`config.mk`:
```
export PLATFORM = ihp-sg13g2
export DESIGN_NAME = decode_stage_flat
export DESIGN_NICKNAME = d
export VERILOG_FILES = /design/src/rtl/decode_stage_if.sv /design/src/rtl/decode_stage.sv /design/src/flat_wrapper.sv
export SDC_FILE = /design/constraint.sdc
export NUM_CORES = 2
export LEC_CHECK = 0
export BUFFER_PORTS_ARGS = -buffer_cell sg13g2_buf_2
export CAP_MARGIN = 30
export CORE_MARGIN = 25
export CORE_UTILIZATION = 40
export CTS_BUF_LIST = sg13g2_buf_8 sg13g2_buf_16
export CTS_CLUSTER_DIAMETER = 120
export DETAILED_ROUTE_END_ITERATION = 12
export PLACE_DENSITY = 0.59
export SYNTH_ARGS = -nofsm -noshare
export SYNTH_HDL_FRONTEND = slang
export SYNTH_SLANG_ARGS = --single-unit
export TNS_END_PERCENT = 30
```
`constraint.sdc`:
```
create_clock -name clk -period 1.3 [get_ports clk]
set_input_delay 0.13 -clock clk [delete_from_list [all_inputs] [get_ports clk]]
set_output_delay 0.13 -clock clk [all_outputs]
set_load 0.01 [all_outputs]
```
`src/rtl/decode_stage_if.sv`:
```
// Bundles the decode-stage D-side inputs, write-back port and registered E-side outputs.
// The master drives instruction/PC/write-back/flush; the slave (decode stage) returns ID/EX data.
interface decode_stage_if #(
  parameter int unsigned WIDTH = 32
);
  // D-side inputs from the IF/ID register
  logic [WIDTH-1:0] instrD;
  logic [WIDTH-1:0] pcD;
  logic [WIDTH-1:0] pcplus4D;

  // Write-back port
  logic             regwriteW;
  logic [4:0]       rdW;
  logic [WIDTH-1:0] resultW;

  logic             flushE;

  // ID/EX register outputs
  logic [WIDTH-1:0] rd1E;
  logic [WIDTH-1:0] rd2E;
  logic [WIDTH-1:0] immextE;
  logic [WIDTH-1:0] pcE;
  logic [WIDTH-1:0] pcplus4E;
  logic [4:0]       rs1E;
  logic [4:0]       rs2E;
  logic [4:0]       rdE;
  logic             regwriteE;
  logic             memwriteE;
  logic             jumpE;
  logic             branchE;
  logic             alusrcE;
  logic [1:0]       resultsrcE;
  logic [3:0]       alucontrolE;
  logic [2:0]       funct3E;

  logic [WIDTH-1:0] a0_out;

  modport master (
    output instrD, pcD, pcplus4D, regwriteW, rdW, resultW, flushE,
    input  rd1E, rd2E, immextE, pcE, pcplus4E, rs1E, rs2E, rdE,
    input  regwriteE, memwriteE, jumpE, branchE, alusrcE,
    input  resultsrcE, alucontrolE, funct3E, a0_out
  );

  modport slave (
    input  instrD, pcD, pcplus4D, regwriteW, rdW, resultW, flushE,
    output rd1E, rd2E, immextE, pcE, pcplus4E, rs1E, rs2E, rdE,
    output regwriteE, memwriteE, jumpE, branchE, alusrcE,
    output resultsrcE, alucontrolE, funct3E, a0_out
  );
endinterface

```
`src/rtl/decode_stage.sv`:
```
// RV32I decode stage: register file with write-through, immediate generation, main/ALU
// decoders and the ID/EX pipeline register with flush; x10 is exported as a0_out.
module decode_stage #(
  parameter int unsigned WIDTH = 32
) (
  input logic           clk,
  input logic           rst,
  decode_stage_if.slave bus
);

  typedef enum logic [6:0] {
    OpLoad   = 7'b0000011,
    OpAluImm = 7'b0010011,
    OpStore  = 7'b0100011,
    OpAluReg = 7'b0110011,
    OpLui    = 7'b0110111,
    OpBranch = 7'b1100011,
    OpJalr   = 7'b1100111,
    OpJal    = 7'b1101111
  } opcode_e;

  typedef enum logic [3:0] {
    AluAdd   = 4'b0000,
    AluSub   = 4'b0001,
    AluAnd   = 4'b0010,
    AluOr    = 4'b0011,
    AluXor   = 4'b0100,
    AluSll   = 4'b0101,
    AluSrl   = 4'b0110,
    AluSra   = 4'b0111,
    AluSlt   = 4'b1000,
    AluSltu  = 4'b1001,
    AluPassB = 4'b1010
  } alu_op_e;

  logic [WIDTH-1:0] rf_q [32];

  logic [6:0] opcode;
  logic [4:0] rs1, rs2, rd;
  logic [2:0] funct3;
  logic       funct7_b5;

  assign opcode    = bus.instrD[6:0];
  assign rd        = bus.instrD[11:7];
  assign funct3    = bus.instrD[14:12];
  assign rs1       = bus.instrD[19:15];
  assign rs2       = bus.instrD[24:20];
  assign funct7_b5 = bus.instrD[30];

  // Register file: x0 is never written, so it reads 0 after reset.
  logic wb_en;
  assign wb_en = bus.regwriteW && (bus.rdW != 5'd0);

  always_ff @(posedge clk) begin
    if (rst) begin
      for (int i = 0; i < 32; i++) begin
        rf_q[i] <= '0;
      end
    end else if (wb_en) begin
      rf_q[bus.rdW] <= bus.resultW;
    end
  end

  // Same-cycle write-back forwards into the read ports.
  logic [WIDTH-1:0] rd1, rd2;

  always_comb begin
    rd1 = rf_q[rs1];
    rd2 = rf_q[rs2];
    if (rs1 == 5'd0) begin
      rd1 = '0;
    end else if (wb_en && (bus.rdW == rs1)) begin
      rd1 = bus.resultW;
    end
    if (rs2 == 5'd0) begin
      rd2 = '0;
    end else if (wb_en && (bus.rdW == rs2)) begin
      rd2 = bus.resultW;
    end
  end

  assign bus.a0_out = rf_q[10];

  // Immediate generation: built as a signed 32-bit value, then sign-extended to WIDTH.
  logic signed [31:0] imm32;
  logic [WIDTH-1:0]   immext;

  always_comb begin
    imm32 = '0;
    case (opcode)
      OpLoad, OpAluImm, OpJalr: begin
        imm32 = {{20{bus.instrD[31]}}, bus.instrD[31:20]};
      end
      OpStore: begin
        imm32 = {{20{bus.instrD[31]}}, bus.instrD[31:25], bus.instrD[11:7]};
      end
      OpBranch: begin
        imm32 = {{19{bus.instrD[31]}}, bus.instrD[31], bus.instrD[7], bus.instrD[30:25],
                 bus.instrD[11:8], 1'b0};
      end
      OpJal: begin
        imm32 = {{11{bus.instrD[31]}}, bus.instrD[31], bus.instrD[19:12], bus.instrD[20],
                 bus.instrD[30:21], 1'b0};
      end
      OpLui: begin
        imm32 = {bus.instrD[31:12], 12'b0};
      end
      default: imm32 = '0;
    endcase
  end

  assign immext = WIDTH'(imm32);

  // Shared funct3 decode for register and immediate ALU ops; sub exists only for R-type.
  function automatic alu_op_e alu_from_funct(input logic [2:0] f3, input logic f7b5,
                                             input logic is_reg);
    alu_op_e op;
    case (f3)
      3'b000:  op = (is_reg && f7b5) ? AluSub : AluAdd;
      3'b001:  op = AluSll;
      3'b010:  op = AluSlt;
      3'b011:  op = AluSltu;
      3'b100:  op = AluXor;
      3'b101:  op = f7b5 ? AluSra : AluSrl;
      3'b110:  op = AluOr;
      default: op = AluAnd;
    endcase
    return op;
  endfunction

  logic       regwrite, memwrite, jump, branch, alusrc;
  logic [1:0] resultsrc;
  alu_op_e    alucontrol;

  always_comb begin
    regwrite   = 1'b0;
    memwrite   = 1'b0;
    jump       = 1'b0;
    branch     = 1'b0;
    alusrc     = 1'b0;
    resultsrc  = 2'b00;
    alucontrol = AluAdd;
    case (opcode)
      OpAluReg: begin
        regwrite   = 1'b1;
        alucontrol = alu_from_funct(funct3, funct7_b5, 1'b1);
      end
      OpAluImm: begin
        regwrite   = 1'b1;
        alusrc     = 1'b1;
        alucontrol = alu_from_funct(funct3, funct7_b5, 1'b0);
      end
      OpLoad: begin
        regwrite  = 1'b1;
        alusrc    = 1'b1;
        resultsrc = 2'b01;
      end
      OpStore: begin
        memwrite = 1'b1;
        alusrc   = 1'b1;
      end
      OpBranch: begin
        branch     = 1'b1;
        alucontrol = AluSub;
      end
      OpJal: begin
        jump      = 1'b1;
        regwrite  = 1'b1;
        resultsrc = 2'b10;
      end
      OpJalr: begin
        jump      = 1'b1;
        regwrite  = 1'b1;
        alusrc    = 1'b1;
        resultsrc = 2'b10;
      end
      OpLui: begin
        regwrite   = 1'b1;
        alusrc     = 1'b1;
        alucontrol = AluPassB;
      end
      default: ;
    endcase
  end

  // ID/EX register: reset and flush both produce an all-zero bubble.
  always_ff @(posedge clk) begin
    if (rst || bus.flushE) begin
      bus.rd1E        <= '0;
      bus.rd2E        <= '0;
      bus.immextE     <= '0;
      bus.pcE         <= '0;
      bus.pcplus4E    <= '0;
      bus.rs1E        <= '0;
      bus.rs2E        <= '0;
      bus.rdE         <= '0;
      bus.regwriteE   <= 1'b0;
      bus.memwriteE   <= 1'b0;
      bus.jumpE       <= 1'b0;
      bus.branchE     <= 1'b0;
      bus.alusrcE     <= 1'b0;
      bus.resultsrcE  <= '0;
      bus.alucontrolE <= '0;
      bus.funct3E     <= '0;
    end else begin
      bus.rd1E        <= rd1;
      bus.rd2E        <= rd2;
      bus.immextE     <= immext;
      bus.pcE         <= bus.pcD;
      bus.pcplus4E    <= bus.pcplus4D;
      bus.rs1E        <= rs1;
      bus.rs2E        <= rs2;
      bus.rdE         <= rd;
      bus.regwriteE   <= regwrite;
      bus.memwriteE   <= memwrite;
      bus.jumpE       <= jump;
      bus.branchE     <= branch;
      bus.alusrcE     <= alusrc;
      bus.resultsrcE  <= resultsrc;
      bus.alucontrolE <= alucontrol;
      bus.funct3E     <= funct3;
    end
  end

endmodule

```
`src/flat_wrapper.sv`:
```
// flat-port wrapper written by rule: the top's interface ports become plain ports
module decode_stage_flat 
#(
  parameter int unsigned WIDTH = 32
)
  (clk, rst, bus_instrD, bus_pcD, bus_pcplus4D, bus_regwriteW, bus_rdW, bus_resultW, bus_flushE, bus_rd1E, bus_rd2E, bus_immextE, bus_pcE, bus_pcplus4E, bus_rs1E, bus_rs2E, bus_rdE, bus_regwriteE, bus_memwriteE, bus_jumpE, bus_branchE, bus_alusrcE, bus_resultsrcE, bus_alucontrolE, bus_funct3E, bus_a0_out);
  decode_stage_if #(.WIDTH(WIDTH)) bus_i ();
  input logic clk;
  input logic rst;
  input wire logic [$bits(bus_i.instrD)-1:0] bus_instrD;
  input wire logic [$bits(bus_i.pcD)-1:0] bus_pcD;
  input wire logic [$bits(bus_i.pcplus4D)-1:0] bus_pcplus4D;
  input wire logic [$bits(bus_i.regwriteW)-1:0] bus_regwriteW;
  input wire logic [$bits(bus_i.rdW)-1:0] bus_rdW;
  input wire logic [$bits(bus_i.resultW)-1:0] bus_resultW;
  input wire logic [$bits(bus_i.flushE)-1:0] bus_flushE;
  output wire logic [$bits(bus_i.rd1E)-1:0] bus_rd1E;
  output wire logic [$bits(bus_i.rd2E)-1:0] bus_rd2E;
  output wire logic [$bits(bus_i.immextE)-1:0] bus_immextE;
  output wire logic [$bits(bus_i.pcE)-1:0] bus_pcE;
  output wire logic [$bits(bus_i.pcplus4E)-1:0] bus_pcplus4E;
  output wire logic [$bits(bus_i.rs1E)-1:0] bus_rs1E;
  output wire logic [$bits(bus_i.rs2E)-1:0] bus_rs2E;
  output wire logic [$bits(bus_i.rdE)-1:0] bus_rdE;
  output wire logic [$bits(bus_i.regwriteE)-1:0] bus_regwriteE;
  output wire logic [$bits(bus_i.memwriteE)-1:0] bus_memwriteE;
  output wire logic [$bits(bus_i.jumpE)-1:0] bus_jumpE;
  output wire logic [$bits(bus_i.branchE)-1:0] bus_branchE;
  output wire logic [$bits(bus_i.alusrcE)-1:0] bus_alusrcE;
  output wire logic [$bits(bus_i.resultsrcE)-1:0] bus_resultsrcE;
  output wire logic [$bits(bus_i.alucontrolE)-1:0] bus_alucontrolE;
  output wire logic [$bits(bus_i.funct3E)-1:0] bus_funct3E;
  output wire logic [$bits(bus_i.a0_out)-1:0] bus_a0_out;
  assign bus_i.instrD = bus_instrD;
  assign bus_i.pcD = bus_pcD;
  assign bus_i.pcplus4D = bus_pcplus4D;
  assign bus_i.regwriteW = bus_regwriteW;
  assign bus_i.rdW = bus_rdW;
  assign bus_i.resultW = bus_resultW;
  assign bus_i.flushE = bus_flushE;
  assign bus_rd1E = bus_i.rd1E;
  assign bus_rd2E = bus_i.rd2E;
  assign bus_immextE = bus_i.immextE;
  assign bus_pcE = bus_i.pcE;
  assign bus_pcplus4E = bus_i.pcplus4E;
  assign bus_rs1E = bus_i.rs1E;
  assign bus_rs2E = bus_i.rs2E;
  assign bus_rdE = bus_i.rdE;
  assign bus_regwriteE = bus_i.regwriteE;
  assign bus_memwriteE = bus_i.memwriteE;
  assign bus_jumpE = bus_i.jumpE;
  assign bus_branchE = bus_i.branchE;
  assign bus_alusrcE = bus_i.alusrcE;
  assign bus_resultsrcE = bus_i.resultsrcE;
  assign bus_alucontrolE = bus_i.alucontrolE;
  assign bus_funct3E = bus_i.funct3E;
  assign bus_a0_out = bus_i.a0_out;
  decode_stage #(.WIDTH(WIDTH)) u_core (.clk(clk), .rst(rst), .bus(bus_i));
endmodule
```
* Word-level counts from Yosys, hierarchy flattened
Memories as Yosys holds them, arrays and structs flattened. A register that Yosys moved wholly into a read port is not among the register bits. Index checks and enable logic that the tools add are counted.
Storage, ports and cells: register bits 125, bits in writable memories 1024, bits of input ports 137, output and inout port bits 221, logic and storage cells 62, memories kept 1
Memory list:
- u_core.rf_q | words 32, bits a word 32, rd ports 3, clocked after Yosys merged registers in 2, wr ports 32, RTL line decode_stage.sv:36 | logic [WIDTH-1:0] rf_q [32];
Operators by class: eq/ne operators 14, multiplexer cells 20, reductions and logical operators 13
Operators by type and width (number):
- $pmux W32 S5 | 1
- $pmux W4 S7 | 2
- $mux W32 | 1
- $reduce_or A32 Y1 | 1
- $eq A7 B6 Y1 const B | 3
- $eq A7 B7 Y1 const B | 3
- $pmux W4 S4 | 1
- $mux W1 | 13
- $logic_not A5 Y1 | 2
- $eq A3 B3 Y1 const B | 3
- $eq A7 B2 Y1 const B | 1
- $eq A7 B5 Y1 const B | 1
- $eq A3 B2 Y1 const B | 2
- $reduce_or A2 Y1 | 3
- $reduce_or A6 Y1 | 1
- $mux W5 | 1
- $reduce_bool A5 Y1 | 1
- $reduce_or A5 Y1 | 1
- $pmux W2 S2 | 1
- $eq A3 B1 Y1 const B | 1
- $logic_not A3 Y1 | 1
- $reduce_or A3 Y1 | 1
- $logic_and A1 B1 Y1 | 1
- $logic_or A1 B1 Y1 | 1

* Logic depth before layout (Yosys ltp)
depth in word-level cells 7, mapped depth 12, depth with buffers taken out 6

* Worst setup path after synthesis
Ideal clock, no wire load.
path kind input -> register, from input port bus_instrD[22], to register, netlist name u_core.bus.rd2E[11], setup time 0.125 ns, arrival 1.148 ns, data required time 1.175 ns, path slack 0.028 ns, stages 7, buffers on the path 3, cells stage by stage buf_8 buf_4 buf_2 mux4_1 a221oi_1 and2_1 a21oi_1
Between the ends: longest elaborated chain between the ends 2
RTL lines:
- from (decl) | RTL line flat_wrapper.sv:10 | input wire logic [$bits(bus_i.instrD)-1:0] bus_instrD;
- $logic_not A5 Y1 | RTL line decode_stage.sv:75 | if (rs2 == 5'd0) begin
- $reduce_or A2 Y1 (no source line)
Parallel ways exist; a longest one is shown, timed or not. A chain may end at the register's enable or synchronous reset.

* Final worst setup path
from input port bus_instrD[15], to register, netlist name u_core.bus.rd1E[7]
Between the ends: longest elaborated chain between the ends 2
RTL lines:
- $logic_not A5 Y1 | RTL line decode_stage.sv:70 | if (rs1 == 5'd0) begin
- $reduce_or A2 Y1 (no source line)
Parallel ways exist; a longest one is shown, timed or not.

==> impl_metrics.csv <==
group,metric,value,unit
critical_path,reg2reg_slack,-0.06,ns
critical_path,r2r-end,"u_core.bus.rd1E[7]$_SDFF_PP0_",
logic_synthesis,ys.flop_type,"dfrbpq_1",
run,cap_violations,0,
min_path,hp-class,"in -> reg",
floorplan,dieArea,0.3639,mm^2
logic_synthesis,syn_inst,6590,
power_and_ir_drop,power.density,588.2,mW/mm^2
global_route,grt_pass1_vias,57750,
global_route,overflow,0,
sta,min_period,1.490,ns
cts,clk_pin_slew,0.03,ns
sta,hold_viol_final,0,
floorplan,rows,145,
global_route,grt_antenna_before_repair,11,
sta,relSlewSlack,83.39,%
logic_synthesis,avgSynthCellArea,18.58,um^2
route,drt-vias-per-instance,6.311,
cts,cts_buffers,197,
route,routedWlPerCell,40.68,um
sta,fin_ws,-0.1900,ns
sta,rsz0062_at_grt,"true",
critical_path,required,1.58,ns
critical_path,crit_fanout,8,
global_route,grt_max_degree,17,
finish,final_common_cell,"tiehi",
floorplan,initial_utilization,40.44,%
sta,setup_viol,19,
finish,postLayoutCellArea,0.1574,mm^2
placed_design,post_dp_cell_area,0.1458,mm^2
floorplan,core,0.3028,mm^2
sta,worst_clock_skew,0.01306,ns
placed_design,gp_congestion,0.5889,
critical_path,worstSetupPathType,"in -> reg",
cts,numClockSinks,1181,
placed_design,portBuffers,357,
route,ant_nets,0,
route,vias,58330,
critical_path,setup.worst_path.end_class,"flop",
finish,layout.nets,9366,
power_and_ir_drop,p_leak,10300,nW
placed_design,hpwl,299200,um
logic_synthesis,yosys_warnings,1,
finish,syn2layout_area_growth,28.58,%
critical_path,startpoint_type,"input pin",
min_path,min_to,"u_core.bus.rd2E[16]$_SDFF_PP0_",
sta,hold-worst-slack,0.1181,ns
logic_synthesis,syn_area,0.1224,mm^2
sta,fanout_violations,1,
floorplan,io_pins,358,
logic_synthesis,synth-seq-cells,1181,
cts,insertion_delay,0.45,ns
route,route.detailed.drc,0,
route,wirelength,375900,um
floorplan,tap_cells,0,
critical_path,r2r.worst_path.cells,5,
global_route,groute.usage.overall,12.91,%
power_and_ir_drop,power,0.09261,W
outcome,failed_checks,"fanout limit, setup timing",
cts,htreeDepth,5,
sta,finalMaxSlewViolations,0,
sta,fmax,671.2,MHz
cts,clockRootBuffer,"buf_16",
cts,cts_tree,"built",
critical_path,regToRegStartpoint,"u_core.rf_q[14][7]$_SDFFCE_PN0P_",
sta,tightest_slew,0.4164,ns
cts,clockBufferDepth,4,
finish,drive_above_1_share,16.09,%
min_path,worstHoldStart,"bus_resultW[16]",
sta,timing.final.crit_share,114.6,%
logic_synthesis,yosysSeqAreaShare,47.25,%
power_and_ir_drop,vdd.ir_drop.worst,0.02438,V
route,drt-pass1-iter-count,5,
finish,mostFrequentLayoutCells,"tiehi, dfrbpq_1, o21ai_1",
logic_synthesis,ys_types,39,
min_path,hold_path_depth,3,
floorplan,die_w,603.3,um
global_route,grt_pass1_wl,517700,um
floorplan,die_h,603.3,um
route,drtIter0Drc,4002,
outcome,status,"complete, but fails checks",
critical_path,cp.arrival,1.77,ns
-- layer usage --
metal,part of all wire (%),routed length (um),track usage (%)
Metal2,47,175900,29.04
Metal5,0.35,1332,0.1175
Metal4,4.8,17930,0.4195
Metal3,48,180800,22.60
-- report_power, final --
part | internal [W] | total, W | switching, W
registers | 0.0497 | 0.0499 | 0.000190
logic | 0.00372 | 0.00717 | 0.00345
clock network | 0.0234 | 0.0356 | 0.0122
total | 0.0768 | 0.0926 | 0.0158
-- synthesized netlist by cell type (102+ instances only) --
| master | number | area (um^2) |
|---|---|---|
| buf_8 | 144 | 3397 |
| nor2_1 | 102 | 740.3 |
| o21ai_1 | 1140 | 10340 |
| buf_4 | 183 | 2656 |
| buf_1 | 262 | 1901 |
| nand2b_1 | 1079 | 9789 |
| dfrbpq_1 | 1181 | 57860 |
| nand2_1 | 1009 | 7323 |
| a22oi_1 | 146 | 1584 |
| buf_2 | 161 | 1461 |
| mux4_1 | 435 | 16570 |
| mux2_1 | 104 | 1887 |
| and2_1 | 115 | 1043 |
-- cell families (layout without fill, tap and decap cells) --
family | after synthesis | in the layout | share of synthesized area (%)
compound gates | 1453 | 1453 | 11.33
xor+xnor | 10 | 10 | 0.1185
buf+inv | 782 | 2253 | 8.159
flops | 1181 | 1181 | 47.25
mux | 539 | 539 | 15.08
other cells | 1 | 1182 | 0.005927
simple gates | 2624 | 2624 | 18.06
-- critical path: stages --
cell      delay [ns]
buf_2           0.13
buf_2           0.26
buf_8           0.16
buf_16          0.09
buf_1           0.09
mux4_1          0.11
inv_1           0.10
a221oi_1        0.20
nand4_1         0.28
o21ai_1         0.20
-- area by class of cell --
| cell class | instances | area (um^2) |
|---|---|---|
| diodes | 1 | 5.443 |
| clock buffers | 209 | 9480 |
| clock inverters | 2 | 12.70 |
| fillers | 16410 | 145400 |
| inverters | 22 | 121.6 |
| multi-input cells | 4626 | 54610 |
| flip-flops and latches | 1181 | 57880 |
| tie cells | 1181 | 8571 |
| repair buffers | 2020 | 26760 |
-- sequential cells by signal (all words and copies together), names as in the netlist --
register	cells
u_core.bus.pcE	32
u_core.bus.jumpE	1
u_core.bus.branchE	1
u_core.bus.rd2E	32
u_core.bus.rd1E	32
u_core.bus.alusrcE	1
u_core.rf_q	992
u_core.bus.funct3E	3
u_core.bus.rs2E	5
u_core.bus.immextE	32
u_core.bus.rdE	5
u_core.bus.memwriteE	1
u_core.bus.pcplus4E	32
u_core.bus.resultsrcE	2
u_core.bus.regwriteE	1
u_core.bus.alucontrolE	4
u_core.bus.rs1E	5
-- worst max path at each step --
stage / startpoint / end / slack (ns)
global route: u_core.rf_q[4][7]$_SDFFCE_PN0P_ / u_core.bus.rd1E[7]$_SDFF_PP0_ / -0.17
CTS: u_core.rf_q[4][7]$_SDFFCE_PN0P_ / u_core.bus.rd1E[7]$_SDFF_PP0_ / -0.07
finish: bus_instrD[15] / u_core.bus.rd1E[7]$_SDFF_PP0_ / -0.19
global placement: bus_instrD[21] / u_core.bus.rd2E[17]$_SDFF_PP0_ / -0.68
detailed placement: bus_instrD[17] / u_core.bus.rd1E[23]$_SDFF_PP0_ / -0.87
floorplan: bus_instrD[22] / u_core.bus.rd2E[11]$_SDFF_PP0_ / 0.03
-- through the flow --
step	std cells	utilization, %	setup TNS, ns	setup WS (ns)
final	9242	51.99	-0.9748	-0.1900
after global routing	9241	51.99	-0.2929	-0.1743
after global placement	8901	48.14	-227.30	-0.6776
after CTS	9239	51.97	-0.1033	-0.07382
after floorplan	7770	-	0	0.02767
after detailed placement	8903	48.15	-242.91	-0.8746
-- timing repair --
item / 4_1_cts / 5_1_grt
hold endpoints to repair: 404 / 0
setup endpoints to repair: 21 / 18
gates resized for setup: 19 / 16
pin swaps: 6 / 12
hold buffers: 123 / 0
setup buffers: 2 / 3
Power figures use the tool's default switching activity.
